Note: the PDK is modified. The flow below ran on ASAP7 with modified .lib files, in which the cells' delays, pin capacitances and power were randomly rescaled. The results are therefore not those of the original ASAP7. The other PDK files (.lef, .gds, wire RC) are unchanged.

[config.mk]
export PLATFORM = asap7
export DESIGN_NAME = jtdd_irqctl
export DESIGN_NICKNAME = d
export VERILOG_FILES = /design/src/rtl/jtdd_pkg.sv /design/src/rtl/jtdd_irqctl_ch.sv /design/src/rtl/jtdd_irqctl.sv
export SDC_FILE = /design/constraint.sdc
export NUM_CORES = 1
export LEC_CHECK = 0
export BUFFER_PORTS_ARGS = -buffer_cell BUFx2_ASAP7_75t_R
export CAP_MARGIN = 20
export CORE_MARGIN = 1.2
export CORE_UTILIZATION = 47
export CORNER = TC
export CTS_BUF_LIST = BUFx4_ASAP7_75t_R
export CTS_CLUSTER_SIZE = 12
export DETAILED_ROUTE_END_ITERATION = 8
export PLACE_DENSITY = 0.78
export RECOVER_POWER = 50
export SYNTH_ARGS = -nofsm -noshare
export SYNTH_HDL_FRONTEND = slang
export SYNTH_SLANG_ARGS = --single-unit
export TC_NLDM_LIB_FILES = /design/modified/asap7sc7p5t_AO_RVT_TT_nldm_211120.lib /design/modified/asap7sc7p5t_INVBUF_RVT_TT_nldm_220122.lib /design/modified/asap7sc7p5t_OA_RVT_TT_nldm_211120.lib /design/modified/asap7sc7p5t_SIMPLE_RVT_TT_nldm_211120.lib /design/modified/asap7sc7p5t_SEQ_RVT_TT_nldm_220123.lib
[constraint.sdc]
# times in ps, capacitances in fF
create_clock -name clk -period 180 [get_ports clk]
set_clock_uncertainty 20 [all_clocks]
set_input_delay 0 -clock clk [delete_from_list [all_inputs] [get_ports clk]]
set_output_delay 0 -clock clk [all_outputs]
set_load 1 [all_outputs]
[src/rtl/jtdd_pkg.sv]
// Shared definitions for the JTDD interrupt controller: register map,
// per-channel command struct and the CPU read padding helper.
package jtdd_pkg;

    // CPU register map
    localparam logic [1:0] IRQ_MASK  = 2'd0;
    localparam logic [1:0] IRQ_PEND  = 2'd1;
    localparam logic [1:0] IRQ_POL   = 2'd2;
    localparam logic [1:0] IRQ_FORCE = 2'd3;

    // Per-channel command decoded from CPU writes and acknowledge strobes
    typedef struct packed {
        logic set;   // force write: set pending
        logic clr;   // acknowledge strobe or write-1 to pending
    } irq_req_t;

    // Bits at or above the channel count read back as 1
    function automatic logic [7:0] rd_pad(input logic [7:0] val, input int ch);
        logic [7:0] r;
        r = val;
        for (int i = 0; i < 8; i++)
            if (i >= ch) r[i] = 1'b1;
        return r;
    endfunction

endpackage

[src/rtl/jtdd_irqctl_ch.sv]
// One interrupt channel: source sampling on cen, edge detection in the
// programmed direction and the pending latch (or level follower).
module jtdd_irqctl_ch
    import jtdd_pkg::*;
#(
    parameter bit LEVEL = 1'b0
)(
    input  logic     clk,
    input  logic     rst,
    input  logic     cen,
    input  logic     sig,
    input  logic     pol,
    input  irq_req_t req,
    output logic     pend
);

    logic sig_l;
    logic armed;
    logic edge_det;

    // The raw previous sample is kept; polarity only picks which transition
    // counts, so flipping polarity on a stable source cannot fake an edge.
    always_comb begin
        edge_det = armed && (pol ? (sig_l && !sig) : (!sig_l && sig));
    end

    // Sample the source on cen; the first cen after reset only arms.
    always_ff @(posedge clk or posedge rst) begin
        if (rst) begin
            sig_l <= 1'b0;
            armed <= 1'b0;
        end else if (cen) begin
            sig_l <= sig;
            armed <= 1'b1;
        end
    end

    // Pending latch: set beats clear; level channels track the active level
    // every cen and a force only holds until the next cen.
    always_ff @(posedge clk or posedge rst) begin
        if (rst) begin
            pend <= 1'b0;
        end else if (LEVEL) begin
            if (req.set)  pend <= 1'b1;
            else if (cen) pend <= sig ^ pol;
        end else begin
            if ((cen && edge_det) || req.set) pend <= 1'b1;
            else if (req.clr)                 pend <= 1'b0;
        end
    end

endmodule

[src/rtl/jtdd_irqctl.sv]
// JTDD interrupt controller: CPU register file (mask, polarity, pending,
// force), read mux and one edge/level channel per interrupt source.
module jtdd_irqctl
    import jtdd_pkg::*;
#(
    parameter int          CH       = 3,
    parameter logic [CH-1:0] POL_RST  = '0,
    parameter logic [CH-1:0] MASK_RST = '1,
    parameter logic [CH-1:0] LEVEL    = '0
)(
    input  logic          clk,
    input  logic          rst,
    input  logic          cen,
    input  logic [CH-1:0] sigin,
    input  logic [CH-1:0] clr,
    input  logic          cs,
    input  logic          wr,
    input  logic [1:0]    addr,
    input  logic [7:0]    din,
    output logic [7:0]    dout,
    output logic [CH-1:0] pend,
    output logic [CH-1:0] irq_n
);

    logic [CH-1:0]           mask;
    logic [CH-1:0]           pol;
    logic                    wr_en;
    irq_req_t [CH-1:0]       req;
    logic [7:0]              rd;
    logic                    unused_din;

    assign wr_en = cs & wr;

    // Write-data bits above the channel count are don't-care
    assign unused_din = ^din;

    // Mask and polarity registers
    always_ff @(posedge clk or posedge rst) begin
        if (rst) begin
            mask <= MASK_RST;
            pol  <= POL_RST;
        end else if (wr_en) begin
            if (addr == IRQ_MASK) mask <= din[CH-1:0];
            if (addr == IRQ_POL)  pol  <= din[CH-1:0];
        end
    end

    // Per-channel set/clear commands from force writes, pending writes and acks
    always_comb begin
        req = '0;
        for (int i = 0; i < CH; i++) begin
            req[i].set = wr_en && (addr == IRQ_FORCE) && din[i];
            req[i].clr = clr[i] || (wr_en && (addr == IRQ_PEND) && din[i]);
        end
    end

    generate
        for (genvar g = 0; g < CH; g++) begin : g_ch
            jtdd_irqctl_ch #(.LEVEL(LEVEL[g])) u_ch (
                .clk  (clk),
                .rst  (rst),
                .cen  (cen),
                .sig  (sigin[g]),
                .pol  (pol[g]),
                .req  (req[g]),
                .pend (pend[g])
            );
        end
    endgenerate

    // Requests straight from registers so unmasking acts immediately
    assign irq_n = ~(pend & mask);

    // CPU read mux; force register reads as zero
    always_comb begin
        rd = '0;
        case (addr)
            IRQ_MASK: rd[CH-1:0] = mask;
            IRQ_PEND: rd[CH-1:0] = pend;
            IRQ_POL:  rd[CH-1:0] = pol;
            default:  rd = '0;
        endcase
        dout = rd_pad(rd, CH);
    end

endmodule

[asap7_excerpts/config.mk]
# Excerpt of asap7/config.mk
# A value set with ?= is a default, which the design's own settings replace.
export DONT_USE_CELLS          = *x1p*_ASAP7* *xp*_ASAP7*
export DONT_USE_CELLS          += SDF* ICG*
export PLACE_DENSITY ?= 0.60
export MIN_ROUTING_LAYER       ?= M2
export MIN_CLK_ROUTING_LAYER   ?= M4
export MAX_ROUTING_LAYER       ?= M7
[asap7_excerpts/tech.lef]
# Excerpt of asap7/lef/asap7_tech_1x_201209.lef
LAYER M2
  TYPE ROUTING ;
  DIRECTION HORIZONTAL ;
  WIDTH 0.018 ;
  PITCH 0.045 0.036 ;
END M2
LAYER M3
  TYPE ROUTING ;
  DIRECTION VERTICAL ;
  PITCH 0.036 ;
  WIDTH 0.018 ;
END M3
LAYER M4
  TYPE ROUTING ;
  DIRECTION HORIZONTAL ;
  PITCH 0.048 ;
  WIDTH 0.024 ;
END M4
LAYER M5
  TYPE ROUTING ;
  DIRECTION VERTICAL ;
  PITCH 0.048 ;
  WIDTH 0.024 ;
END M5
LAYER M6
  TYPE ROUTING ;
  DIRECTION HORIZONTAL ;
  PITCH 0.064 ;
  WIDTH 0.032 ;
END M6
LAYER M7
  TYPE ROUTING ;
  DIRECTION VERTICAL ;
  PITCH 0.064 ;
  WIDTH 0.032 ;
  TYPE ROUTING ;
  DIRECTION VERTICAL ;
END M7
# Excerpt of asap7/lef/asap7sc7p5t_28_R_1x_220121a.lef
SITE asap7sc7p5t
  CLASS CORE ;
  SIZE 0.054 BY 0.270 ;
END asap7sc7p5t
[asap7_excerpts/setRC.tcl]
# Excerpt of asap7/setRC.tcl
# Resistance in kohm and capacitance in fF, per um of wire. Final timing uses extracted values instead.
set_layer_rc -layer M2 -resistance 4.62311E-02 -capacitance 1.84542E-01
set_layer_rc -layer M3 -resistance 3.63251E-02 -capacitance 1.53955E-01
set_layer_rc -layer M4 -resistance 2.03083E-02 -capacitance 1.89434E-01
set_layer_rc -layer M5 -resistance 1.93005E-02 -capacitance 1.71593E-01
set_layer_rc -layer M6 -resistance 1.18619E-02 -capacitance 1.76146E-01
set_layer_rc -layer M7 -resistance 1.25311E-02 -capacitance 1.47030E-01
set_wire_rc -signal -resistance 3.23151E-02 -capacitance 1.73323E-01
set_wire_rc -clock -resistance 5.13971E-02 -capacitance 1.44549E-01
[asap7_excerpts/modified/cells.lib]
/* Modified .lib (not the original ASAP7 values) */
/* Excerpt of the modified library that the flow read. Cells: for some kinds of gate, the type with
   the most instances after synthesis of run 1. Some cells of the worst setup path after synthesis
   of run 1 are included. Some of that path's arcs have their delay table, with only the index
   points near the path's slews and loads. Where several tables fit an arc's edges, the slowest sets
   its delay; tables that set no delay on this path are left out. The other tables are samples, cut
   to their first index points. Units and nominal conditions, the same in each file, are given once.
   Other cells, attributes and tables are omitted. */
/* /design/modified/asap7sc7p5t_AO_RVT_TT_nldm_211120.lib (modified) */
library (asap7sc7p5t_AO_RVT_TT_nldm_211120) {
  delay_model : table_lookup;
  capacitive_load_unit (1,ff);
  leakage_power_unit : "1pW";
  time_unit : "1ps";
  voltage_unit : "1V";
  nom_voltage : 0.7;
  lu_table_template (delay_template_7x7_x1) {
    variable_1 : input_net_transition;
    variable_2 : total_output_net_capacitance;
  }
  cell (AO21x1_ASAP7_75t_R) {
    area : 0.08748;
    leakage_power () {
      value : 75.2265;
    }
    pin (Y) {
      direction : output;
      function : "(A1 * A2) + (B)";
      timing () {
        related_pin : "B";
        timing_sense : positive_unate;
        timing_type : combinational;
        when : "(!A1 * A2)";
        cell_rise (delay_template_7x7_x1) {
          index_1 ("10, 20");
          index_2 ("0.72, 1.44");
          values ( \
            "10.0845, 12.0934", \
            "12.014, 14.029" \
          );
        }
      }
    }
    pin (A1) {
      direction : input;
      capacitance : 0.761754;
      rise_capacitance : 0.761754;
      fall_capacitance : 0.750046;
    }
    pin (A2) {
      direction : input;
      capacitance : 0.780927;
      rise_capacitance : 0.780927;
      fall_capacitance : 0.780366;
    }
    pin (B) {
      direction : input;
      capacitance : 0.78191;
      rise_capacitance : 0.773379;
      fall_capacitance : 0.78191;
    }
  }
  cell (AO222x2_ASAP7_75t_R) {
    area : 0.17496;
    pin (Y) {
      direction : output;
      function : "(A1 * A2) + (B1 * B2) + (C1 * C2)";
      timing () {
        related_pin : "B2";
        timing_sense : positive_unate;
        timing_type : combinational;
        when : "(A1 * !A2 * B1 * !C1 * !C2)";
        cell_rise (delay_template_7x7_x1) {
          index_1 ("5, 10");
          index_2 ("1.44, 2.88, 5.76");
          values ( \
            "16.3996, 18.9856, 23.3358", \
            "17.1831, 19.7741, 24.1253" \
          );
        }
      }
    }
    pin (A1) {
      direction : input;
      capacitance : 0.750704;
      rise_capacitance : 0.740845;
      fall_capacitance : 0.750704;
    }
    pin (A2) {
      direction : input;
      capacitance : 0.705092;
      rise_capacitance : 0.705084;
      fall_capacitance : 0.705092;
    }
    pin (B1) {
      direction : input;
      capacitance : 0.745825;
      rise_capacitance : 0.736735;
      fall_capacitance : 0.745825;
    }
    pin (B2) {
      direction : input;
      capacitance : 0.683693;
      rise_capacitance : 0.683693;
      fall_capacitance : 0.681967;
    }
    pin (C1) {
      direction : input;
      capacitance : 0.807127;
      rise_capacitance : 0.807127;
      fall_capacitance : 0.805894;
    }
    pin (C2) {
      direction : input;
      capacitance : 0.747728;
      rise_capacitance : 0.747728;
      fall_capacitance : 0.737877;
    }
  }
}
/* /design/modified/asap7sc7p5t_INVBUF_RVT_TT_nldm_220122.lib (modified) */
library (asap7sc7p5t_INVBUF_RVT_TT_nldm_211120) {
  lu_table_template (delay_template_7x7_x1) {
    variable_1 : input_net_transition;
    variable_2 : total_output_net_capacitance;
  }
  cell (BUFx2_ASAP7_75t_R) {
    area : 0.0729;
    leakage_power () {
      value : 90.0412;
    }
    pin (Y) {
      direction : output;
      function : "A";
      timing () {
        related_pin : "A";
        timing_sense : positive_unate;
        timing_type : combinational;
        cell_rise (delay_template_7x7_x1) {
          index_1 ("5, 10");
          index_2 ("1.44, 2.88");
          values ( \
            "15.0824, 18.0353", \
            "16.6656, 19.5565" \
          );
        }
      }
    }
    pin (A) {
      direction : input;
      capacitance : 0.731962;
      rise_capacitance : 0.731962;
      fall_capacitance : 0.731895;
    }
  }
  cell (INVx1_ASAP7_75t_R) {
    area : 0.04374;
    leakage_power () {
      value : 41.9502;
    }
    pin (Y) {
      direction : output;
      function : "!A";
      timing () {
        related_pin : "A";
        timing_sense : negative_unate;
        timing_type : combinational;
        cell_rise (delay_template_7x7_x1) {
          index_1 ("5, 10, 20");
          index_2 ("0.72, 1.44, 2.88");
          values ( \
            "6.00922, 8.56189, 13.5507", \
            "7.56844, 10.1058, 15.0622", \
            "10.0861, 13.2837, 18.4132" \
          );
        }
      }
    }
    pin (A) {
      direction : input;
      capacitance : 0.607529;
      rise_capacitance : 0.607529;
      fall_capacitance : 0.607254;
    }
  }
}
/* /design/modified/asap7sc7p5t_OA_RVT_TT_nldm_211120.lib (modified) */
library (asap7sc7p5t_OA_RVT_TT_nldm_211120) {
  lu_table_template (delay_template_7x7_x1) {
    variable_1 : input_net_transition;
    variable_2 : total_output_net_capacitance;
  }
  power_lut_template (power_template_7x7_x1) {
    variable_1 : input_transition_time;
    variable_2 : total_output_net_capacitance;
  }
  cell (OA21x2_ASAP7_75t_R) {
    area : 0.10206;
    leakage_power () {
      value : 152.927;
    }
    pin (Y) {
      direction : output;
      function : "(A1 * B) + (A2 * B)";
      timing () {
        related_pin : "A1";
        timing_sense : positive_unate;
        timing_type : combinational;
        cell_rise (delay_template_7x7_x1) {
          index_1 ("5, 10");
          index_2 ("1.44, 2.88");
          values ( \
            "15.9865, 18.7817", \
            "17.1392, 19.9324" \
          );
        }
      }
      internal_power () {
        related_pin : "B";
        when : "(!A1 * A2)";
        rise_power (power_template_7x7_x1) {
          index_1 ("5, 10");
          index_2 ("1.44, 2.88");
          values ( \
            "0.106412, 0.111554", \
            "0.104143, 0.109131" \
          );
        }
      }
    }
    pin (A1) {
      direction : input;
      capacitance : 0.604606;
      rise_capacitance : 0.596388;
      fall_capacitance : 0.604606;
    }
    pin (A2) {
      direction : input;
      capacitance : 0.637531;
      rise_capacitance : 0.636477;
      fall_capacitance : 0.637531;
    }
    pin (B) {
      direction : input;
      capacitance : 0.624193;
      rise_capacitance : 0.624193;
      fall_capacitance : 0.615971;
    }
  }
}
/* /design/modified/asap7sc7p5t_SIMPLE_RVT_TT_nldm_211120.lib (modified) */
library (asap7sc7p5t_SIMPLE_RVT_TT_nldm_211120) {
  lu_table_template (delay_template_7x7_x1) {
    variable_1 : input_net_transition;
    variable_2 : total_output_net_capacitance;
  }
  power_lut_template (power_template_7x7_x1) {
    variable_1 : input_transition_time;
    variable_2 : total_output_net_capacitance;
  }
  cell (AND2x2_ASAP7_75t_R) {
    area : 0.08748;
    leakage_power () {
      value : 133.31;
    }
    pin (Y) {
      direction : output;
      function : "(A * B)";
    }
    pin (A) {
      direction : input;
      capacitance : 0.642824;
      rise_capacitance : 0.642824;
      fall_capacitance : 0.625237;
    }
    pin (B) {
      direction : input;
      capacitance : 0.700008;
      rise_capacitance : 0.699613;
      fall_capacitance : 0.700008;
    }
  }
  cell (AND3x1_ASAP7_75t_R) {
    area : 0.08748;
    pin (Y) {
      direction : output;
      function : "(A * B * C)";
      timing () {
        related_pin : "A";
        timing_sense : positive_unate;
        timing_type : combinational;
        cell_rise (delay_template_7x7_x1) {
          index_1 ("40, 80");
          index_2 ("0.72, 1.44");
          values ( \
            "31.2474, 35.117", \
            "37.9023, 41.7797" \
          );
        }
      }
    }
    pin (A) {
      direction : input;
      capacitance : 0.784374;
      rise_capacitance : 0.783506;
      fall_capacitance : 0.784374;
    }
    pin (B) {
      direction : input;
      capacitance : 0.73551;
      rise_capacitance : 0.73551;
      fall_capacitance : 0.719664;
    }
    pin (C) {
      direction : input;
      capacitance : 0.734546;
      rise_capacitance : 0.734546;
      fall_capacitance : 0.717238;
    }
  }
  cell (NAND2x1_ASAP7_75t_R) {
    area : 0.08748;
    leakage_power () {
      value : 60.2154;
    }
    pin (Y) {
      direction : output;
      function : "(!A) + (!B)";
      timing () {
        related_pin : "A";
        timing_sense : negative_unate;
        timing_type : combinational;
        cell_rise (delay_template_7x7_x1) {
          index_1 ("5, 10");
          index_2 ("0.72, 1.44, 2.88");
          values ( \
            "7.78283, 10.006, 14.3421", \
            "9.06937, 11.3655, 15.6871" \
          );
        }
      }
    }
    pin (A) {
      direction : input;
      capacitance : 1.00008;
      rise_capacitance : 1.00008;
      fall_capacitance : 0.963511;
    }
    pin (B) {
      direction : input;
      capacitance : 1.00023;
      rise_capacitance : 0.998731;
      fall_capacitance : 1.00023;
    }
  }
  cell (NOR2x1_ASAP7_75t_R) {
    area : 0.08748;
    leakage_power () {
      value : 59.0852;
    }
    pin (Y) {
      direction : output;
      function : "(!A * !B)";
      timing () {
        related_pin : "A";
        timing_sense : negative_unate;
        timing_type : combinational;
        cell_rise (delay_template_7x7_x1) {
          index_1 ("5, 10");
          index_2 ("0.72, 1.44, 2.88");
          values ( \
            "6.83716, 8.90402, 12.9758", \
            "7.94484, 10.028, 14.1209" \
          );
        }
      }
      internal_power () {
        related_pin : "B";
        rise_power (power_template_7x7_x1) {
          index_1 ("5, 10");
          index_2 ("0.72, 1.44, 2.88");
          values ( \
            "0.161938, 0.165111, 0.167392", \
            "0.156803, 0.161687, 0.163042" \
          );
        }
      }
    }
    pin (A) {
      direction : input;
      capacitance : 1.06144;
      rise_capacitance : 1.02157;
      fall_capacitance : 1.06144;
    }
    pin (B) {
      direction : input;
      capacitance : 1.07821;
      rise_capacitance : 1.07821;
      fall_capacitance : 1.07559;
    }
  }
  cell (OR4x1_ASAP7_75t_R) {
    area : 0.10206;
    leakage_power () {
      value : 47.9665;
    }
    pin (Y) {
      direction : output;
      function : "(A) + (B) + (C) + (D)";
      timing () {
        related_pin : "A";
        timing_sense : positive_unate;
        timing_type : combinational;
        cell_rise (delay_template_7x7_x1) {
          index_1 ("5, 10");
          index_2 ("0.72, 1.44, 2.88");
          values ( \
            "8.63776, 10.5998, 14.3265", \
            "9.7225, 11.6753, 15.4054" \
          );
        }
      }
    }
    pin (A) {
      direction : input;
      capacitance : 0.691563;
      rise_capacitance : 0.691563;
      fall_capacitance : 0.687298;
    }
    pin (B) {
      direction : input;
      capacitance : 0.640152;
      rise_capacitance : 0.627646;
      fall_capacitance : 0.640152;
    }
    pin (C) {
      direction : input;
      capacitance : 0.635421;
      rise_capacitance : 0.622954;
      fall_capacitance : 0.635421;
    }
    pin (D) {
      direction : input;
      capacitance : 0.657989;
      rise_capacitance : 0.643559;
      fall_capacitance : 0.657989;
    }
  }
  cell (TIEHIx1_ASAP7_75t_R) {
    area : 0.04374;
    leakage_power () {
      value : 0.745308;
    }
    pin (H) {
      direction : output;
      function : "1";
    }
  }
}
/* /design/modified/asap7sc7p5t_SEQ_RVT_TT_nldm_220123.lib (modified) */
library (asap7sc7p5t_SEQ_RVT_TT_nldm_220123) {
  lu_table_template (delay_template_7x7) {
    variable_1 : input_net_transition;
    variable_2 : total_output_net_capacitance;
  }
  power_lut_template (passive_power_template_7x1) {
    variable_1 : input_transition_time;
  }
  cell (DFFASRHQNx1_ASAP7_75t_R) {
    area : 0.37908;
    leakage_power () {
      value : 155.82;
    }
    pin (QN) {
      direction : output;
      function : "IQN";
      timing () {
        related_pin : "CLK";
        timing_sense : non_unate;
        timing_type : rising_edge;
        cell_rise (delay_template_7x7) {
          index_1 ("5, 10");
          index_2 ("2.88, 5.76");
          values ( \
            "68.2517, 83.0641", \
            "70.0669, 84.8803" \
          );
        }
      }
    }
    pin (CLK) {
      direction : input;
      capacitance : 0.587882;
      rise_capacitance : 0.587882;
      fall_capacitance : 0.585592;
      internal_power () {
        when : "(!D * !RESETN * !SETN * !QN)";
        rise_power (passive_power_template_7x1) {
          index_1 ("5, 10");
          values ( \
            "0.19492, 0.192799" \
          );
        }
      }
    }
    pin (D) {
      direction : input;
      capacitance : 0.713332;
      rise_capacitance : 0.713332;
      fall_capacitance : 0.709619;
    }
    pin (RESETN) {
      direction : input;
      capacitance : 0.939533;
      rise_capacitance : 0.939533;
      fall_capacitance : 0.936401;
    }
    pin (SETN) {
      direction : input;
      capacitance : 1.3709;
      rise_capacitance : 1.36809;
      fall_capacitance : 1.3709;
    }
    ff (IQN,IQNN) {
      clear : "!SETN";
      clocked_on : "CLK";
      next_state : "!D";
      preset : "!RESETN";
    }
  }
}
(results with the modified .lib)
# After elaboration in Yosys (flattened, before gate mapping)

Cells that the tools add are included.

Flip-flop bits (word level): 13
Bits of input ports: 21
Output and inout bits: 14
Logic and storage cells: 63

Equality and inequality tests: 3
Multiplexer cells: 10
Bitwise gates (word level): 3
Reduce and logical (&&, ||, !) cells: 38

Operators with widths:

| operator                                                         | number |
|---|---|
| 1-bit logical AND                                                | 20 |
| 1-bit 2-to-1 mux                                                 | 9 |
| 3-bit case mux with 3 select lines                               | 1 |
| 1-bit zero test                                                  | 6 |
| 1-bit logical OR                                                 | 6 |
| 2-bit nonzero test                                               | 3 |
| 2-bit == test (second input constant)                            | 2 |
| 2-bit AND reduction                                              | 2 |
| 3-bit AND                                                        | 1 |
| 3-bit NOT                                                        | 1 |
| 2-bit by 1-bit == test with 1-bit output (second input constant) | 1 |
| 2-bit zero test                                                  | 1 |
| 1-bit AND                                                        | 1 |

# Longest topological paths before layout

Gate-level depths: netlist of run 1.

Word-level depth: 7
Depth in mapped cells: 4
Depth with buffers taken out: 3

# Cells and area by module

A second synthesis of run 1 with hierarchy kept.

Cell total of the unflattened synthesis: 112
Area, all modules: 13.428 um^2

By module, submodules not included:

| module         | instances | cells an instance | area each (um^2) | sequential area each (um^2) |
|---|---|---|---|---|
| jtdd_irqctl    | 1         | 58                | 6.780            | 2.274 |
| jtdd_irqctl_ch | 3         | 18                | 2.216            | 1.137 |

# Least setup slack after synthesis of run 1

OpenSTA, ideal clock, no wires.

Kind: register to register
From: register pol[1]
To: register g_ch[1].u_ch.pend
Setup time: 19.5 ps
Arrival time: 128.9 ps
Data required time: 140.5 ps
Path slack: 11.6 ps
Cell stages (with the launch flop): 4
Path buffers: 0
Period minus slack after synthesis: 168.4 ps
Cells stage by stage: DFFASRHQNx1 AND3x1 AO21x1 AO222x2

Word-level cells in the longest chain between the ends: 5
Elaborated cells between the ends (all ways): 6
Classes of those cells: mux (2); reduce/logical (4)

Ends and longest elaborated chain:

| what                                                   | RTL line             | RTL |
|---|---|---|
| start: declaration                                     | jtdd_irqctl.sv:26    | `logic [CH-1:0] pol;` |
| start signal: assignment                               | jtdd_irqctl.sv:44    | `if (addr == IRQ_POL) pol <= din[CH-1:0];` |
| 1-bit 2-to-1 mux *                                     | jtdd_irqctl_ch.sv:24 | `edge_det = armed && (pol ? (sig_l && !sig) : (!sig_l && sig));` |
| 1-bit logical AND *                                    | jtdd_irqctl_ch.sv:24 |  |
| 1-bit logical AND *                                    | jtdd_irqctl_ch.sv:47 | `if ((cen && edge_det) \|\| req.set) pend <= 1'b1;` |
| 1-bit logical OR *                                     | jtdd_irqctl_ch.sv:47 |  |
| 1-bit 2-to-1 mux or 2-bit nonzero test (tied branches) | n/a                  |  |
| end signal: assignment                                 | jtdd_irqctl_ch.sv:45 | `else if (cen) pend <= sig ^ pol;` |
| end: declaration                                       | jtdd_irqctl_ch.sv:14 | `output logic pend` |

Mark *: on every way between the ends. The rest lies on a longest branch, timed or not.
A chain may end at the register's enable or synchronous reset.

# Final worst setup path of run 1

From: register g_ch[2].u_ch.pend
To: output port dout[2]

Word-level cells in the longest chain between the ends: 1

Ends and longest elaborated chain:

| what                               | RTL line             | RTL |
|---|---|---|
| start: declaration                 | jtdd_irqctl_ch.sv:14 |  |
| start signal: assignment           | jtdd_irqctl_ch.sv:45 |  |
| 3-bit case mux with 3 select lines | jtdd_irqctl.sv:77    | `case (addr)` |
| end: declaration                   | jtdd_irqctl.sv:20    | `output logic [7:0] dout,` |

No other way between the ends.

# Cells and area after synthesis of run 1, for the excerpt's cell types

Cells by type:

| library cell    | number | area of all instances (um^2) |
|---|---|---|
| INVx1           | 15     | 0.656 |
| DFFASRHQNx1     | 13     | 4.928 |
| OA21x2          | 9      | 0.919 |
| BUFx2           | 9      | 0.656 |
| NOR2x1          | 8      | 0.700 |
| OR4x1           | 6      | 0.612 |
| AO21x1          | 6      | 0.525 |
| NAND2x1         | 6      | 0.525 |
| AO222x2         | 3      | 0.525 |
| AND2x2          | 3      | 0.262 |
| AND3x1          | 3      | 0.262 |
| TIEHIx1         | 1      | 0.044 |
| other types (7) | 15     | 1.720 |
| all cells       | 97     | 12.335 |

# Cell delays on the worst setup path before layout of run 1

OpenSTA, ideal clock, no wires.

Kind: register to register
Clock arrival at the launching flip-flop: 0.0 ps

Arcs:

| library cell | arc     | transitions | slew at the input (ps) | load (fF) | arc delay (ps) |
|---|---|---|---|---|---|
| DFFASRHQNx1  | CLK->QN | rise->rise  | 0.0                    | 3.56      | 69.9 |
| AND3x1       | A->Y    | rise->rise  | 47.2                   | 0.77      | 32.7 |
| AO21x1       | B->Y    | rise->rise  | 14.3                   | 0.68      | 10.8 |
| AO222x2      | B2->Y   | rise->rise  | 7.0                    | 0.71      | 15.4 |

Arrival time: 128.9 ps
Data required time: 140.5 ps
Path slack: 11.6 ps

(results with the modified .lib)
==> summary.md, run 1 <==
| Metric | Value |
|---|---|
| Setup ws final | `-36.6 ps` |
| Vias in the first global route | `1308` |
| CTS tree | `done` |
| Average size of a mapped cell | `0.127 um^2` |
| Post-DP HPWL | `209 um` |
| ANT nets after route | `0` |
| CP Capture Type | `primary output` |
| Drt drc | `0` |
| Req. time, crit path | `160 ps` |
| Die Span Y | `7.52 um` |
| Area of the multi-input gates | `5.79 um^2` |
| Non-filler cells, final | `240` |
| Initial Utilization | `0.500` |
| Clock tree sinks | `13` |
| DR iter-0 viols | `30` |
| Most frequent cell after synthesis | `INVx1` |
| Clock root buffer | `BUFx4` |
| Pin count of the biggest net entering global routing | `11` |
| Boundary Pins | `35` |
| Worst-path clk slew | `18 ps` |
| Final hold vios | `0` |
| F_max | `4620 MHz` |
| Outcome | `finished, violations left` |
| Final wirelength | `333 um` |
| Synth Warn # | `1` |
| PwrDens | `12700 nW/um^2` |
| Worst-skew pair later-pin latency | `44 ps` |
| CP Cell Sequence | `AND2x2, AO21x1, OAI22x1, BUFx3` |
| Max-cap check violation count | `0` |
| Area Overhead vs Synth | `70.1%` |
| CTS H-tree depth | `1` |
| Worst path arrival time | `197 ps` |
| Final setup fails | `7` |
| CP max stage delay | `78 ps` |
| Synth area leaders | `DFFASRHQNx1 (40%), OA21x2 (7.4%), NOR2x1 (5.7%)` |
| Final hold slack | `1.09 ps` |
| Core Area | `24.7 um^2` |
| Via count | `1281` |
| Mapped Cells | `97` |
| RSZ-0062 raised after global routing | `yes` |
| Worst slew pin tran | `60.6 ps` |
| Sequential area share after synthesis | `0.400` |
| Max-slew violations | `0` |
| Via density | `5.34` |
| Failing checks | `setup timing` |
| Yosys cell types | `19` |
| Antenna cells | `0` |
| Post-synth top area cell | `DFFASRHQNx1` |
| Fillers | `115` |
| Placed Instances | `169` |
| Inserted Clock Buffers | `3` |
| Post-layout min period | `217 ps` |
| Clock tree buffer depth | `2` |
| Top-area cell type share of the netlist area | `0.400` |
| First-pass GRT wire length | `555 um` |
| Crit-path slowest cell | `DFFASRHQNx1` |
| Placement Cell Area | `15.5 um^2` |
| Fin crit share | `1.20` |
| GPL Wtd Cong | `0.453` |
| Top cells by count, synth | `INVx1 (15), DFFASRHQNx1 (13), BUFx2 (9), OA21x2 (9), NOR2x1 (8)` |
| # port buffers | `24` |
| Total congestion overflow | `0` |
| Final core utilization | `0.850` |
| DRT Pass-1 Iters | `2` |
| Mapped Area | `12.3 um^2` |
| Yosys reg bits | `13` |
| CP top delay family | `flip-flops` |
| Finished Cell Area | `21.0 um^2` |
| Register Area | `4.93 um^2` |
| CP Class | `flip-flop to primary output` |
| Synth Flop Type | `DFFASRHQNx1` |
| Routed len/inst | `1.39 um` |
| Fraction of layout cells with a size suffix above 1 | `0.598` |
| Startpoint Class | `flip-flop` |
| Global-route usage over all layers | `0.0740` |
| Fraction of registers with async set/reset | `1.00` |
| Die area | `56.6 um^2` |
| Worst rel slew slack | `0.810` |
| Worst min path class | `input pin to flip-flop` |
| Max Fanout on Critical Path | `4` |
| Leakage | `10.7 nW` |
| Worst VDD drop | `6.49 mV` |
| Worst path bufs/invs | `1` |
| Horiz. Die Dim | `7.52 um` |
| Fin nets | `226` |
| Rows | `18` |
## stage by stage
| step | setup WS [ps] | setup TNS [ps] | power (mW) |
|---|---|---|---|
| 2_1_floorplan | 11.6 | 0 | 0.137 |
| 3_3_place_gp | 12.7 | 0 | 0.161 |
| 3_5_place_dp | 11.9 | 0 | 0.162 |
| 4_1_cts | -36.4 | -97.0 | 0.256 |
| 5_1_grt | -41.6 | -140 | 0.275 |
| 6_report | -36.6 | -109 | 0.266 |
## layout make-up
cell class / count / share of cell area
multi-input combinational: 56 / 0.276
clock buffer: 3 / 0.0146
inverter: 17 / 0.0382
tie: 18 / 0.0375
tap: 36 / 0.0500
timing repair buffer: 96 / 0.347
clock inverter: 1 / 0.00208
sequential: 13 / 0.235
## registers in the layout, indices dropped and copies added, names as in the netlist
register / flops
g_ch.u_ch.pend: 3
pol: 3
mask: 3
g_ch.u_ch.armed: 1
g_ch.u_ch.sig_l: 3
## layout by cell type, fill, tap and decap left out
master and count:
BUFx3 19, INVx2 4, OR4x1 6, DFFASRHQNx1 13
AND2x2 3, OAI22x1 3, BUFx4 3, OR3x1 3
TIEHIx1 18, AO222x2 3, OA21x2 9, AND4x1 2
OR2x2 3, AND3x1 3, BUFx2 77, AO21x1 6
NOR2x1 8, NAND3x2 1, INVx1 14, NAND2x1 6
## cells by family after synthesis
group | after synthesis | synth area share
compound gates | 21 | 0.195
flops | 13 | 0.400
buf+inv | 27 | 0.128
simple gates | 35 | 0.274
other cells | 1 | 0.00355
## timing repair
action	in CTS	in global routing
resized for setup	4	9
endpoints found under the setup margin	4	9
hold buffers	63	0
pin swaps	2	5
hold endpoints to repair	26	0
setup buffers	2	2
## path summary, 6_finish.rpt
path                       slack [ps]                           start  cells past startpoint                              to
setup / recovery                  -37   g_ch[2].u_ch.pend$_DFFE_PP0P_                      4                         dout[2]
hold / removal                      1                          din[0]                      5   g_ch[0].u_ch.pend$_DFFE_PP0P_
setup reg to reg                   -2   g_ch[0].u_ch.pend$_DFFE_PP0P_                      5   g_ch[0].u_ch.pend$_DFFE_PP0P_
hold reg to reg                    35  g_ch[1].u_ch.armed$_DFFE_PP0P_                      1  g_ch[1].u_ch.armed$_DFFE_PP0P_
max in group asynchronous          90                             rst                      7             mask[0]$_DFFE_PP1P_
min in group asynchronous          10                             rst                      7   g_ch[0].u_ch.pend$_DFFE_PP0P_
## worst reg2reg max path: stages (launching register included)
cell and delay (ps):
DFFASRHQNx1 69, BUFx3 25, BUFx3 16, NOR2x1 7
BUFx3 14, AO222x2 15
## metal layers
metal	vias up	GRT usage	wire, um
M7	-	0	0
M3	95	0.157	172
M1	514	-	-
M4	15	0.0144	36
M6	0	0	0
M5	0	0.0294	15
M2	657	0.158	109
## power breakdown
group          total (mW)  switching [mW]  internal (mW)
logic               0.123          0.0575         0.0651
clock network      0.0626          0.0339         0.0287
registers          0.0807          0.0146         0.0661
No activity file was read; power rests on OpenSTA's default activity.
==> run 2: changes to the inputs <==
Settings changed: PLACE_DENSITY 0.78 to 0.77, SYNTH_HIERARCHICAL from default to 1, SYNTH_MINIMUM_KEEP_SIZE from default to 0.
(results with the modified .lib)
==> summary.md, run 2 <==
| Metric | Value |
|---|---|
| Worst reg2reg path depth | `5 (unchanged)` |
| Fin crit share | `1.20 (about the same)` |
| Most common cell after layout, fill and taps aside | `BUFx2 (unchanged)` |
| Worst slew pin tran | `72.1 ps (was 60.6 ps)` |
| Synth Warn # | `35 (was 1)` |
| Wl on M2 | `121 um (was 109 um)` |
| CP Capture Type | `primary output (unchanged)` |
| CP Cell Sequence | `BUFx3, NAND2x1, OA211x2, AO21x1, BUFx3 (was AND2x2, AO21x1, OAI22x1, BUFx3)` |
| CTS H-tree depth | `1 (unchanged)` |
| Reg2reg start | `pol[1]$_DFFE_PP0P_ (was g_ch[0].u_ch.pend$_DFFE_PP0P_)` |
| F_max | `4630 MHz (was 4620 MHz)` |
| Crit-path slowest cell | `DFFASRHQNx1 (unchanged)` |
| Worst rel slew slack | `0.775 (was 0.810)` |
| M3 wire len | `178 um (was 172 um)` |
| Clock root buffer | `BUFx4 (unchanged)` |
| Core Area | `27.1 um^2 (was 24.7 um^2)` |
| Setup ws final | `-36.0 ps (was -36.6 ps)` |
| Worst R2R End | `g_ch[1].u_ch/pend$_DFFE_PP0P_ (was g_ch[0].u_ch.pend$_DFFE_PP0P_)` |
| CP top delay family | `flip-flops (unchanged)` |
| Rows | `19 (was 18)` |
| Leakage | `11.8 nW (was 10.7 nW)` |
| Fraction of registers with async set/reset | `1.00 (unchanged)` |
| Fin nets | `244 (was 226)` |
| DRT Pass-1 Iters | `3 (was 2)` |
| CP Class | `flip-flop to primary output (unchanged)` |
| PwrDens | `12600 nW/um^2 (was 12700 nW/um^2)` |
| ANT nets after route | `0 (unchanged)` |
| Area Overhead vs Synth | `66.6% (was 70.1%)` |
| Post-DP HPWL | `215 um (was 209 um)` |
| Final wirelength | `353 um (was 333 um)` |
| Synth Flop Type | `DFFASRHQNx1 (unchanged)` |
| Pin count of the biggest net entering global routing | `14 (was 11)` |
| Top cells by count, synth | `INVx1 (20), DFFASRHQNx1 (15), NAND2x1 (10), OA21x2 (9) (was INVx1 (15), DFFASRHQNx1 (13), BUFx2 (9), OA21x2 (9), NOR2x1 (8))` |
| Via density | `5.44 (was 5.34)` |
| Max Fanout on Critical Path | `2 (was 4)` |
| M4 Wirelength | `43 um (was 36 um)` |
| Vias in the first global route | `1336 (was 1308)` |
| Outcome | `finished, violations left (unchanged)` |
| Most used cell, CP | `BUFx3` |
| Final hold vios | `0 (unchanged)` |
| Worst-path clk slew | `19 ps (was 18 ps)` |
| Sequential area share after synthesis | `0.423 (was 0.400)` |
| Boundary Pins | `35 (unchanged)` |
| Worst path bufs/invs | `2 (was 1)` |
| Average size of a mapped cell | `0.120 um^2 (was 0.127 um^2)` |
| Req. time, crit path | `160 ps (about the same)` |
| Horiz. Die Dim | `7.75 um (was 7.52 um)` |
| RSZ-0062 raised after global routing | `yes (unchanged)` |
| GPL Wtd Cong | `0.452 (was 0.453)` |
| Fraction of layout cells with a size suffix above 1 | `0.590 (was 0.598)` |
| Hold path cells | `5 (unchanged)` |
| Mapped Cells | `112 (was 97)` |
| Final setup fails | `7 (unchanged)` |
| Post-synth top area cell | `DFFASRHQNx1 (unchanged)` |
| Final hold slack | `1.30 ps (was 1.09 ps)` |
| Worst min path class | `input pin to flip-flop (unchanged)` |
| Via count | `1414 (was 1281)` |
| Final total power | `0.281 mW (was 0.266 mW)` |
| Worst Hold Launch | `sigin[2] (was din[0])` |
| CTS tree | `done (unchanged)` |
| Inserted Clock Buffers | `3 (unchanged)` |
| Worst-skew pair later-pin latency | `46 ps (was 44 ps)` |
| Global-route usage over all layers | `0.0737 (was 0.0740)` |
| Routed len/inst | `1.36 um (was 1.39 um)` |
| Top-area cell type share of the netlist area | `0.423 (was 0.400)` |
| Worst path arrival time | `196 ps (was 197 ps)` |
| # port buffers | `24 (unchanged)` |
| Worst VDD drop | `7.77 mV (was 6.49 mV)` |
| Antenna cells | `0 (unchanged)` |
| Drt drc | `0 (unchanged)` |
| Initial Utilization | `0.495 (was 0.500)` |
| Max-slew violations | `0 (unchanged)` |
| Most frequent cell after synthesis | `INVx1 (unchanged)` |
| Hold Path Sink | `g_ch[2].u_ch/pend$_DFFE_PP0P_ (was g_ch[0].u_ch.pend$_DFFE_PP0P_)` |
| DR iter-0 viols | `37 (was 30)` |
| Yosys reg bits | `15 (was 13)` |
| Max-cap check violation count | `0 (unchanged)` |
| R2r setup slk | `-12 ps (was -2 ps)` |
| Startpoint Class | `flip-flop (unchanged)` |
| CP max stage delay | `67 ps (was 78 ps)` |
| Yosys cell types | `19 (unchanged)` |
| Setup_tns | `-107 ps (was -109 ps)` |
| Post-layout min period | `216 ps (was 217 ps)` |
| Die Span Y | `7.75 um (was 7.52 um)` |
| Synth area leaders | `DFFASRHQNx1 (42%), OA21x2 (6.8%), INVx1 (6.5%) (was DFFASRHQNx1 (40%), OA21x2 (7.4%), NOR2x1 (5.7%))` |
| Die area | `60.0 um^2 (was 56.6 um^2)` |
| Clock tree sinks | `15 (was 13)` |
| Total congestion overflow | `0 (unchanged)` |
| Mapped Area | `13.4 um^2 (was 12.3 um^2)` |
| First-pass GRT wire length | `570 um (was 555 um)` |
| Most frequent cells in the layout | `BUFx2 (83), TIEHIx1 (20), INVx1 (16), DFFASRHQNx1 (15), BUFx3 (14) (was BUFx2 (77), BUFx3 (19), TIEHIx1 (18), INVx1 (14), DFFASRHQNx1 (13))` |
| Clock tree buffer depth | `2 (unchanged)` |
| Failing checks | `setup timing (unchanged)` |
[run 2: cell type report]
type / instances / area [um^2]
clock inverter: 1 / 0.0437
tie: 20 / 0.875
inverter: 27 / 1.39
tap: 38 / 1.11
multi-input combinational: 59 / 5.69
fill: 127 / 4.78
sequential: 15 / 5.69
clock buffer: 3 / 0.306
timing repair buffer: 97 / 7.28
[run 2: cells by family (layout without fill, tap and decap cells)]
logic type,Yosys count,count (layout),share of synthesized area
flip-flops,15,15,0.423
other,4,20,0.0130
buffers and inverters,34,128,0.140
AND/OR/NAND/NOR,38,38,0.264
AO/OA/AOI/OAI,21,21,0.160
[run 2: what timing repair did]
action                     in CTS  in global routing
setup endpoints to repair       9                 10
hold endpoints to repair       30                  0
hold buffers                   65                  0
gates resized for setup         4                  8
setup buffers                   3                  2
pin swaps                       4                  9
cloned                          0                  0
[run 2: per-layer routing]
metal	share of wire	GRT usage	vias to the layer above
M1	-	-	560
M2	0.34	0.152	737
M3	0.50	0.158	103
M4	0.12	0.0273	14
M5	0.028	0.0216	0
M6	0	0	0
M7	0	0	-
[run 2: worst register-to-register path, stage by stage, from the launching register on]
cell and delay [ps]:
DFFASRHQNx1 69, BUFx3 24, INVx3 9, AND3x1 24
OA211x2 20, OR3x1 10
[run 2: per-stage QoR]
stage	cell area [um^2]	utilization	cells	setup WS, ps
after detailed placement	16.7	0.614	186	-2.29
after floorplan	14.1	-	128	5.28
after CTS	22.1	0.813	258	-34.8
after global placement	16.7	0.614	186	0.383
final	22.4	0.824	260	-36.0
after global routing	22.4	0.824	260	-40.5
[run 2: how the worst max path moves through the flow]
stage                             from                             to  slack, ps  cells after the start
floorplan           pol[0]$_DFFE_PP0P_  g_ch[0].u_ch/pend$_DFFE_PP0P_          5                      5
global placement    pol[0]$_DFFE_PP0P_  g_ch[0].u_ch/pend$_DFFE_PP0P_        0.4                      5
detailed placement  pol[0]$_DFFE_PP0P_  g_ch[0].u_ch/pend$_DFFE_PP0P_         -2                      5
CTS                 pol[1]$_DFFE_PP0P_                        dout[1]        -35                      5
global route        pol[1]$_DFFE_PP0P_                        dout[1]        -40                      5
finish              pol[1]$_DFFE_PP0P_                        dout[1]        -36                      5
[run 2: where the power goes]
part / switching [mW] / leakage (nW) / total, mW / internal, mW
registers: 0.00879 / 1.51 / 0.0830 / 0.0742
clock network: 0.0391 / 0.257 / 0.0679 / 0.0288
logic: 0.0645 / 10.0 / 0.130 / 0.0656
==> run 3: changes to the inputs <==
Settings changed: MAX_ROUTING_LAYER from default to M5.
(results with the modified .lib)
==> summary.md, run 3 (same netlist as run 2, synthesis figures left out) <==
| Metric | Value |
|---|---|
| Via count | `1380 (was 1414)` |
| Worst path bufs/invs | `2 (unchanged)` |
| CTS H-tree depth | `1 (unchanged)` |
| CP Cell Sequence | `BUFx3, NAND2x1, OA211x2, AO21x1, BUFx3 (unchanged)` |
| Worst rel slew slack | `0.779 (was 0.775)` |
| Non-filler cells, final | `256 (was 260)` |
| Int Pwr | `0.166 mW (was 0.169 mW)` |
| CTS tree | `done (unchanged)` |
| Routed len/inst | `1.39 um (was 1.36 um)` |
| Final total power | `0.280 mW (was 0.281 mW)` |
| CP max stage delay | `66 ps (was 67 ps)` |
| Outcome | `finished, violations left (unchanged)` |
| Startpoint Class | `flip-flop (unchanged)` |
| Setup ws final | `-33.3 ps (was -36.0 ps)` |
| F_max | `4690 MHz (was 4630 MHz)` |
| Failing checks | `setup timing (unchanged)` |
| Fraction of layout cells with a size suffix above 1 | `0.578 (was 0.590)` |
| Pin count of the biggest net entering global routing | `14 (unchanged)` |
| Max-cap check violation count | `0 (unchanged)` |
| GR peak layer | `M3 (unchanged)` |
| First-pass GRT wire length | `600 um (was 570 um)` |
| Core Area | `27.1 um^2 (unchanged)` |
| Clock tree sinks | `15 (unchanged)` |
| Grt M2 use | `0.145 (was 0.152)` |
| Max-slew violations | `0 (unchanged)` |
| Drt drc | `0 (unchanged)` |
| Most common cell after layout, fill and taps aside | `BUFx2 (unchanged)` |
| DRT Pass-1 Iters | `3 (unchanged)` |
| Setup_tns | `-98.6 ps (was -107 ps)` |
| Worst-path clk slew | `20 ps (was 19 ps)` |
| Initial Utilization | `0.495 (unchanged)` |
| GR Layer Usage M4 | `0.0273 (unchanged)` |
| Worst slew pin tran | `70.9 ps (was 72.1 ps)` |
| PwrDens | `12700 nW/um^2 (was 12600 nW/um^2)` |
| Boundary Pins | `35 (unchanged)` |
| Final wirelength | `357 um (was 353 um)` |
| Req. time, crit path | `160 ps (about the same)` |
| Worst path arrival time | `193 ps (was 196 ps)` |
| Placement Cell Area | `16.7 um^2 (unchanged)` |
| Clock power share | `0.257 (was 0.242)` |
| Leakage | `11.5 nW (was 11.8 nW)` |
| Post-layout min period | `213 ps (was 216 ps)` |
| Post-DP HPWL | `208 um (was 215 um)` |
| Final hold vios | `0 (unchanged)` |
| Routing usage on M3 | `0.178 (was 0.158)` |
| Final core utilization | `0.811 (was 0.824)` |
| Final hold slack | `1.76 ps (was 1.30 ps)` |
| Clock root buffer | `BUFx4 (unchanged)` |
| Most used cell, CP | `BUFx3 (unchanged)` |
| Crit-path slowest cell | `DFFASRHQNx1 (unchanged)` |
| P_sw | `0.114 mW (was 0.112 mW)` |
| DR iter-0 viols | `15 (was 37)` |
| CP top delay family | `flip-flops (unchanged)` |
| Hold path cells | `5 (unchanged)` |
| Vias in the first global route | `1385 (was 1336)` |
| Most frequent cells in the layout | `BUFx2 (81), TIEHIx1 (20), INVx1 (17), DFFASRHQNx1 (15), BUFx3 (12) (was BUFx2 (83), TIEHIx1 (20), INVx1 (16), DFFASRHQNx1 (15), BUFx3 (14))` |
| Die area | `60.0 um^2 (unchanged)` |
| CP Capture Type | `primary output (unchanged)` |
| RSZ-0062 raised after global routing | `yes (unchanged)` |
| Fin nets | `240 (was 244)` |
| Worst reg2reg path depth | `5 (unchanged)` |
| Sequential share of power | `0.295 (about the same)` |
| Antenna cells | `0 (unchanged)` |
| Total congestion overflow | `0 (unchanged)` |
| Final setup fails | `6 (was 7)` |
| Horiz. Die Dim | `7.75 um (unchanged)` |
| CP Class | `flip-flop to primary output (unchanged)` |
| # port buffers | `24 (unchanged)` |
| Worst-skew pair later-pin latency | `46 ps (about the same)` |
| DP Worst Slack | `-3.22 ps (was -2.29 ps)` |
| Finished Cell Area | `22.0 um^2 (was 22.4 um^2)` |
| Inserted Clock Buffers | `3 (unchanged)` |
| Max Fanout on Critical Path | `2 (unchanged)` |
| GPL Wtd Cong | `0.505 (was 0.452)` |
| ANT nets after route | `0 (unchanged)` |
| Die Span Y | `7.75 um (unchanged)` |
| Placed Instances | `186 (unchanged)` |
| Combinational Power Share | `0.448 (was 0.463)` |
| Clock tree buffer depth | `2 (unchanged)` |
| Worst min path class | `input pin to flip-flop (unchanged)` |
| Fin crit share | `1.19 (was 1.20)` |
| Global-route usage over all layers | `0.102 (was 0.0737)` |
| Fillers | `134 (was 127)` |
| Via density | `5.39 (was 5.44)` |
| Sw Ratio | `0.406 (was 0.400)` |
| Area Overhead vs Synth | `64.1% (was 66.6%)` |
| Worst VDD drop | `6.92 mV (was 7.77 mV)` |
| Rows | `19 (unchanged)` |
| Crit. path cell count | `5 (unchanged)` |
-- run 3: cell count changes in the layout (fill, tap and decap cells not counted) --
cell | before | now
BUFx2 | 83 | 81
BUFx3 | 14 | 12
INVx1 | 16 | 17
INVx2 | 10 | 9
-- run 3: path summary, 6_finish.rpt --
check / startpoint / to / slack (ps)
max in group asynchronous: rst / mask[0]$_DFFE_PP1P_ / 73
min in group asynchronous: rst / g_ch[2].u_ch/armed$_DFFE_PP0P_ / 8
worst max register to register: pol[0]$_DFFE_PP0P_ / g_ch[0].u_ch/pend$_DFFE_PP0P_ / -7
worst max-delay path: pol[2]$_DFFE_PP0P_ / dout[2] / -33
worst min register to register: g_ch[2].u_ch/armed$_DFFE_PP0P_ / g_ch[2].u_ch/armed$_DFFE_PP0P_ / 43
worst min-delay path: din[2] / g_ch[2].u_ch/pend$_DFFE_PP0P_ / 2
-- run 3: per-layer routing --
metal  wire, um  share of wire  vias up
M2          116           0.32      727
M3          192           0.54       88
M5            9          0.025        0
M7            0              0        -
M6            0              0        0
M4           38           0.11       13
M1            -              -      552
-- run 3: area by class of cell --
cell class	instances	area, um^2	share of cell area
flip-flops and latches	15	5.69	0.258
clock buffers	3	0.306	0.0139
inverters	27	1.34	0.0609
clock inverters	1	0.0729	0.00331
well taps	38	1.11	0.0503
tie cells	20	0.875	0.0397
multi-input cells	59	5.69	0.258
repair buffers	93	6.95	0.316
-- run 3: power by group through the flow --
stage | Sequential, mW | Combinational (mW) | Clock [mW]
after global placement | 0.0837 | 0.0833 | 0
after detailed placement | 0.0839 | 0.0846 | 0
after floorplan | 0.0831 | 0.0574 | 0
after CTS | 0.0826 | 0.121 | 0.0719
final | 0.0827 | 0.125 | 0.0719
after global routing | 0.0834 | 0.132 | 0.0756
-- run 3: tightest hold or removal path: stages --
cell and delay [ps]:
BUFx2 13, BUFx2 16, BUFx2 17, AND5x1 20
OR3x1 17
-- run 3: what timing repair did --
item	in CTS	in global routing
setup buffers	3	0
setup endpoints to repair	9	9
hold endpoints to repair	30	0
pin swaps	4	5
hold buffers	63	0
gates resized for setup	6	3
